[src/rtl/cam_pkg.sv]
// Shared definitions for the camera-to-UDP path: colour-mode encodings,
// pixel sizing and the line-packet scheduler state encoding.
package cam_pkg;

  localparam int CM_GRAY   = 32'sd1;
  localparam int CM_RGB565 = 32'sd2;
  localparam int CM_RAW    = 32'sd3;

  typedef enum logic [2:0] {
    ST_IDLE      = 3'd0,
    ST_ARM       = 3'd1,
    ST_WAIT_DATA = 3'd2,
    ST_REQ       = 3'd3,
    ST_SEND      = 3'd4,
    ST_FLUSH     = 3'd5
  } sched_state_t;

  // Only grayscale packs one byte per pixel; both RGB565 flavours use two.
  function automatic int bytes_per_pixel(input int mode);
    return (mode == CM_GRAY) ? 32'sd1 : 32'sd2;
  endfunction

endpackage

[src/rtl/sched_watchdog.sv]
// Loadable down-counter that flags expiry once it has run down to zero
// without being reloaded.
module sched_watchdog #(
  parameter int W = 24
) (
  input  logic         clk,
  input  logic         rst,
  input  logic         load,
  input  logic [W-1:0] load_val,
  output logic         expired
);

  logic [W-1:0] cnt;

  // Reload while the watched wait is not in progress, otherwise run down and hold at zero.
  always_ff @(posedge clk) begin
    if (rst) begin
      cnt <= {W{1'b0}};
    end else if (load) begin
      cnt <= load_val;
    end else if (cnt != {W{1'b0}}) begin
      cnt <= cnt - {{(W-1){1'b0}}, 1'b1};
    end else begin
      cnt <= cnt;
    end
  end

  assign expired = !load && (cnt == {W{1'b0}});

endmodule

[src/rtl/video_pkt_sched.sv]
// Line-packet scheduler: issues one UDP packet request per buffered image line
// and aborts/resyncs the frame on FIFO overflow or premature VSYNC.
// Optional watchdog on long waits is enabled by defining VIDEO_SCHED_TIMEOUT_EN.
module video_pkt_sched
  import cam_pkg::*;
#(
  parameter int COLOR_MODE     = 1,
  parameter int IM_X           = 1280,
  parameter int IM_Y           = 720,
  parameter int FIFO_AW        = 12,
  parameter int TIMEOUT_CYCLES = 16777216
) (
  input  logic             gtx_clk,
  input  logic             rst,
  input  logic             enable,
  input  logic             frame_start,
  input  logic [FIFO_AW:0] fifo_level,
  input  logic             fifo_overflow,
  output logic             out_ready,
  output logic             fifo_flush,
  output logic             pkt_req,
  input  logic             pkt_ack,
  input  logic             pkt_done,
  output logic [15:0]      pkt_len,
  output logic [15:0]      frame_num,
  output logic [15:0]      line_num,
  output logic             frame_err
);

  localparam int               LINE_BYTES = IM_X * bytes_per_pixel(COLOR_MODE);
  localparam logic [FIFO_AW:0] LINE_LVL   = (FIFO_AW+1)'(LINE_BYTES);
  localparam logic [15:0]      LAST_LINE  = 16'(IM_Y - 1);

  if (LINE_BYTES >= (32'sd1 << FIFO_AW)) begin : g_line_too_long
    $error("video_pkt_sched: one line does not fit in the pixel FIFO");
  end
  if ((COLOR_MODE != CM_GRAY) && (COLOR_MODE != CM_RGB565) && (COLOR_MODE != CM_RAW)) begin : g_bad_mode
    $error("video_pkt_sched: unsupported COLOR_MODE");
  end
  if (TIMEOUT_CYCLES < 32'sd2) begin : g_bad_timeout
    $error("video_pkt_sched: TIMEOUT_CYCLES must be at least 2");
  end

  sched_state_t state;
  logic         premature;
  logic         abort;
  logic         wd_expired;

  assign pkt_len = 16'(LINE_BYTES);

`ifdef VIDEO_SCHED_TIMEOUT_EN
  localparam int WD_W = $clog2(TIMEOUT_CYCLES);
  logic wd_load;

  assign wd_load = !((state == ST_WAIT_DATA) || ((state == ST_SEND) && !pkt_done));

  sched_watchdog #(
    .W(WD_W)
  ) u_watchdog (
    .clk      (gtx_clk),
    .rst      (rst),
    .load     (wd_load),
    .load_val (WD_W'(TIMEOUT_CYCLES - 1)),
    .expired  (wd_expired)
  );
`else
  assign wd_expired = 1'b0;
`endif

  // Frame-abort sources; overflow dominates, and a VSYNC seen during a packet
  // only takes effect once that packet's payload has been drained.
  always_comb begin
    case (state)
      ST_ARM:       abort = fifo_overflow;
      ST_WAIT_DATA: abort = fifo_overflow | frame_start | wd_expired;
      ST_REQ:       abort = fifo_overflow;
      ST_SEND:      abort = fifo_overflow | wd_expired | (pkt_done & (premature | frame_start));
      default:      abort = 1'b0;
    endcase
  end

  // Scheduler FSM with registered Moore outputs.
  always_ff @(posedge gtx_clk) begin
    if (rst) begin
      state      <= ST_IDLE;
      out_ready  <= 1'b0;
      fifo_flush <= 1'b0;
      pkt_req    <= 1'b0;
      frame_num  <= 16'd0;
      line_num   <= 16'd0;
      frame_err  <= 1'b0;
      premature  <= 1'b0;
    end else if (abort) begin
      state      <= ST_FLUSH;
      out_ready  <= 1'b0;
      fifo_flush <= 1'b1;
      frame_err  <= 1'b1;
      pkt_req    <= 1'b0;
      premature  <= 1'b0;
    end else begin
      fifo_flush <= 1'b0;
      frame_err  <= 1'b0;
      case (state)
        ST_IDLE: begin
          if (enable) begin
            state     <= ST_ARM;
            out_ready <= 1'b1;
          end
        end
        ST_ARM: begin
          if (frame_start) begin
            state     <= ST_WAIT_DATA;
            line_num  <= 16'd0;
            premature <= 1'b0;
          end else if (!enable) begin
            state     <= ST_IDLE;
            out_ready <= 1'b0;
          end
        end
        ST_WAIT_DATA: begin
          if (fifo_level >= LINE_LVL) begin
            state   <= ST_REQ;
            pkt_req <= 1'b1;
          end
        end
        ST_REQ: begin
          if (frame_start) begin
            premature <= 1'b1;
          end
          if (pkt_ack) begin
            state   <= ST_SEND;
            pkt_req <= 1'b0;
          end
        end
        ST_SEND: begin
          if (pkt_done) begin
            if (line_num == LAST_LINE) begin
              frame_num <= frame_num + 16'd1;
              state     <= enable ? ST_ARM : ST_IDLE;
              out_ready <= enable;
            end else begin
              line_num <= line_num + 16'd1;
              state    <= ST_WAIT_DATA;
            end
          end else if (frame_start) begin
            premature <= 1'b1;
          end
        end
        ST_FLUSH: begin
          state     <= enable ? ST_ARM : ST_IDLE;
          out_ready <= enable;
        end
        default: begin
          state     <= ST_IDLE;
          out_ready <= 1'b0;
          pkt_req   <= 1'b0;
        end
      endcase
    end
  end

endmodule

[config.mk]
export PLATFORM = ihp-sg13g2
export DESIGN_NAME = video_pkt_sched
export DESIGN_NICKNAME = d
export VERILOG_FILES = /design/src/rtl/cam_pkg.sv /design/src/rtl/sched_watchdog.sv /design/src/rtl/video_pkt_sched.sv
export SDC_FILE = /design/constraint.sdc
export NUM_CORES = 1
export LEC_CHECK = 0
export ABC_AREA = 1
export BUFFER_PORTS_ARGS = -buffer_cell sg13g2_buf_1
export CAP_MARGIN = 20
export CORE_MARGIN = 35
export CORE_UTILIZATION = 53
export CTS_CLUSTER_SIZE = 4
export DETAILED_ROUTE_END_ITERATION = 7
export PLACE_DENSITY = 0.94
export SYNTH_ARGS = -nofsm -noshare
export SYNTH_HDL_FRONTEND = slang
export SYNTH_SLANG_ARGS = --single-unit
[constraint.sdc]
create_clock -name gtx_clk -period 1.51 [get_ports gtx_clk]
set_input_delay 0.302 -clock gtx_clk [delete_from_list [all_inputs] [get_ports gtx_clk]]
set_output_delay 0.302 -clock gtx_clk [all_outputs]
set_load 0.01 [all_outputs]
==> results.md <==
* Outcome: finished clean
* IO Count at 72
* Post-route setup slack at 0.1065 ns
* Max Cap Viol at 0
* Synth Flop Type: dfrbpq_1
* CP Data Required Time at 1.59 ns
* Gate Count Post-Synth at 295
* GRT Total Usage at 4.856%
* Core ar. at 0.007225 mm²
* Synth Area per Inst at 13.70 µm²
* DIE WIDTH at 157.3 µm
* Worst Skew at 0.005703 ns
* Fraction of layout cells with a size suffix above 1 at 12.56%
* Synth Warn # at 1
* Synth Register Bits at 39
* # setup viols final at 0
* Sink Count at 39
* Largest net degree at the start of global routing at 9
* Total wire length at 8843 µm
* Clock transition at path regs at 0.04 ns
* Tmin final at 1.404 ns
* DR DRC count at 0
* Hold crit path type: reg -> reg
* Vias in the first global route at 2,014
* Die ar. at 0.02475 mm²
* Final Max Slew Viols at 0
* Vias per inst at 5.165
* Inserted Clock Buffers at 9
* Critical path class: reg -> reg
* CTS tree: built
* Max-fanout violation count at 0
* Initial antenna violation count at 0
* PD cells at 527.6 mW/mm²
* Wire per inst at 21.78 µm
* Die height at 157.3 µm
* Cell area after synthesis at 0.004042 mm²
* Drt pass-1 iters at 4
* Tap cells at 0
* Fmax at 0.7125 GHz
* Nets@finish at 427
* Root Buffer: buf_4
* Top cell type's share of synthesized area at 47.26%
* Startpoint Class: flop
* Worst path arrival time at 1.49 ns
* Max-Slew Margin vs Limit at 93.00%
* First-pass GRT wire length at 13,310 µm
* CP Max Fanout at 6
* Sequential cell area fraction in the yosys report at 47.26%
* Final Hold Fails at 0
* Leakage power at 156.4 nW
* Placed wire-length estimate at 7303 µm
* WL Metal4 at 370 µm
* Critical Path End Type: flop
* Most frequent cell after synthesis: nor2_1
* Fillers at 369
* CTS H-tree depth at 3
* Distinct cells, synth at 30
* Hold_buf cts at 0
* Pre-CTS setup slack at -0.04053 ns
* Final worst path period share at 92.95%
* Vias at 2,097
* Dpl cells at 388
* Iteration-0 DRC Markers at 148
* ANT nets after route at 0
* Reg2reg path depth at 11
* Hold-critical path depth at 2
* RSZ-0062 raised after global routing: yes
* ANT cells at 0
* Port bufs at 47
* Most frequent cells after synthesis: nor2_1, dfrbpq_1, nor3_1, inv_1, nand2_1
* Global placer's final weighted congestion at 0.5082
* Worst VDD drop at 8.643 mV
* Site Rows at 22
* Routed Metal2 length at 4960 µm
* Clk buf depth at 2
* Initial Util at 55.95%
* Cell taking the most area after synthesis: dfrbpq_1
* Area contributors post-synth: dfrbpq_1, nor2_1, nor3_1, nand3_1, nand2_1
* Area Overhead vs Synth at 24.10%
* GRT Residual Overflow at 0
* DR WL Metal3 at 3512 µm
* Fin cells at 406
* Slew of the pin with the lowest slew margin at 0.1755 ns
* Clk Latency, worst-skew pair at 0.22 ns
## registers in the layout (all words and copies together) (netlist names)
signal and cells:
frame_num 16, line_num 16, state 3, frame_err 1, out_ready 1, pkt_req 1, premature 1
## where the power goes
group	total, mW	internal, mW	switching (mW)
clock	0.446	0.220	0.225
combinational	0.657	0.256	0.401
sequential	1.54	1.50	0.0436
## area by class of cell
| class | instances | area (µm²) | share of cell area, % |
|---|---|---|---|
| clock inverter | 1 | 5.443 | 0.1085 |
| timing repair buffer | 68 | 531.6 | 10.60 |
| tie | 55 | 399.2 | 7.957 |
| multi-input combinational | 194 | 1789 | 35.66 |
| clock buffer | 9 | 130.6 | 2.604 |
| sequential | 39 | 1914 | 38.16 |
| inverter | 40 | 246.8 | 4.919 |
## kinds of logic (layout without fill, tap and decap cells)
logic type | Yosys count | in the layout | synth area share [%]
simple gates | 173 | 173 | 36.94
buf+inv | 60 | 118 | 9.875
flops | 39 | 39 | 47.26
compound gates | 21 | 21 | 5.564
other cells | 2 | 55 | 0.3591
## critical path, cell delays in order, from the launching register on
cell and delay, ns:
dfrbpq_1 0.22, inv_2 0.07, nor3_2 0.17, nand3_1 0.12, nand3_1 0.07, buf_4 0.11, buf_1 0.08, nor2_2 0.05
a21oi_2 0.08, inv_2 0.04, buf_1 0.13, nor3_2 0.12
## routing by layer
metal	up-vias	global-route usage (%)	share of wire (%)
Metal2	888	12.96	56
Metal3	68	7.043	40
Metal1	1141	-	-
Metal4	0	0.07270	4.2
Metal5	-	0	0
## what timing repair did
action	in CTS	in global routing
pin swaps	0	3
setup buffers	0	8
resized for setup	1	15
endpoints found under the setup margin	3	19
## final timing paths
check,start,end,slack [ns]
setup / recovery,state[2],line_num[3],0.11
hold / removal,premature,premature,0.31
setup reg to reg,state[2],line_num[3],0.11
hold reg to reg,premature,premature,0.31
## cells in the final DEF, fill, tap and decap left out, drive strengths merged
cell    instances
inv            41
nor2b          11
nand2          31
tiehi          41
nand4           2
buf            77
a21oi           7
nand2b          3
nand3          22
o21ai           7
and2            4
and4            1
a221oi          4
dfrbpq         39
nand3b          1
nor2           58
tielo          14
a22oi           2
a21o            1
nor3           37
and3            3
## per-stage QoR
step	instance area, µm²	hold slack [ns]	power (mW)	utilization, %	setup TNS (ns)
detailed placement	4734	0.2995	2.161	65.52	-0.1372
floorplan	4427	0.2836	1.984	-	0
global route	5017	0.3068	2.777	69.44	-0.04340
finish	5017	0.3135	2.647	69.44	0
CTS	4877	0.3066	2.620	67.50	0
global placement	4734	0.2928	2.137	65.52	0
Power figures use the tool's default switching activity.
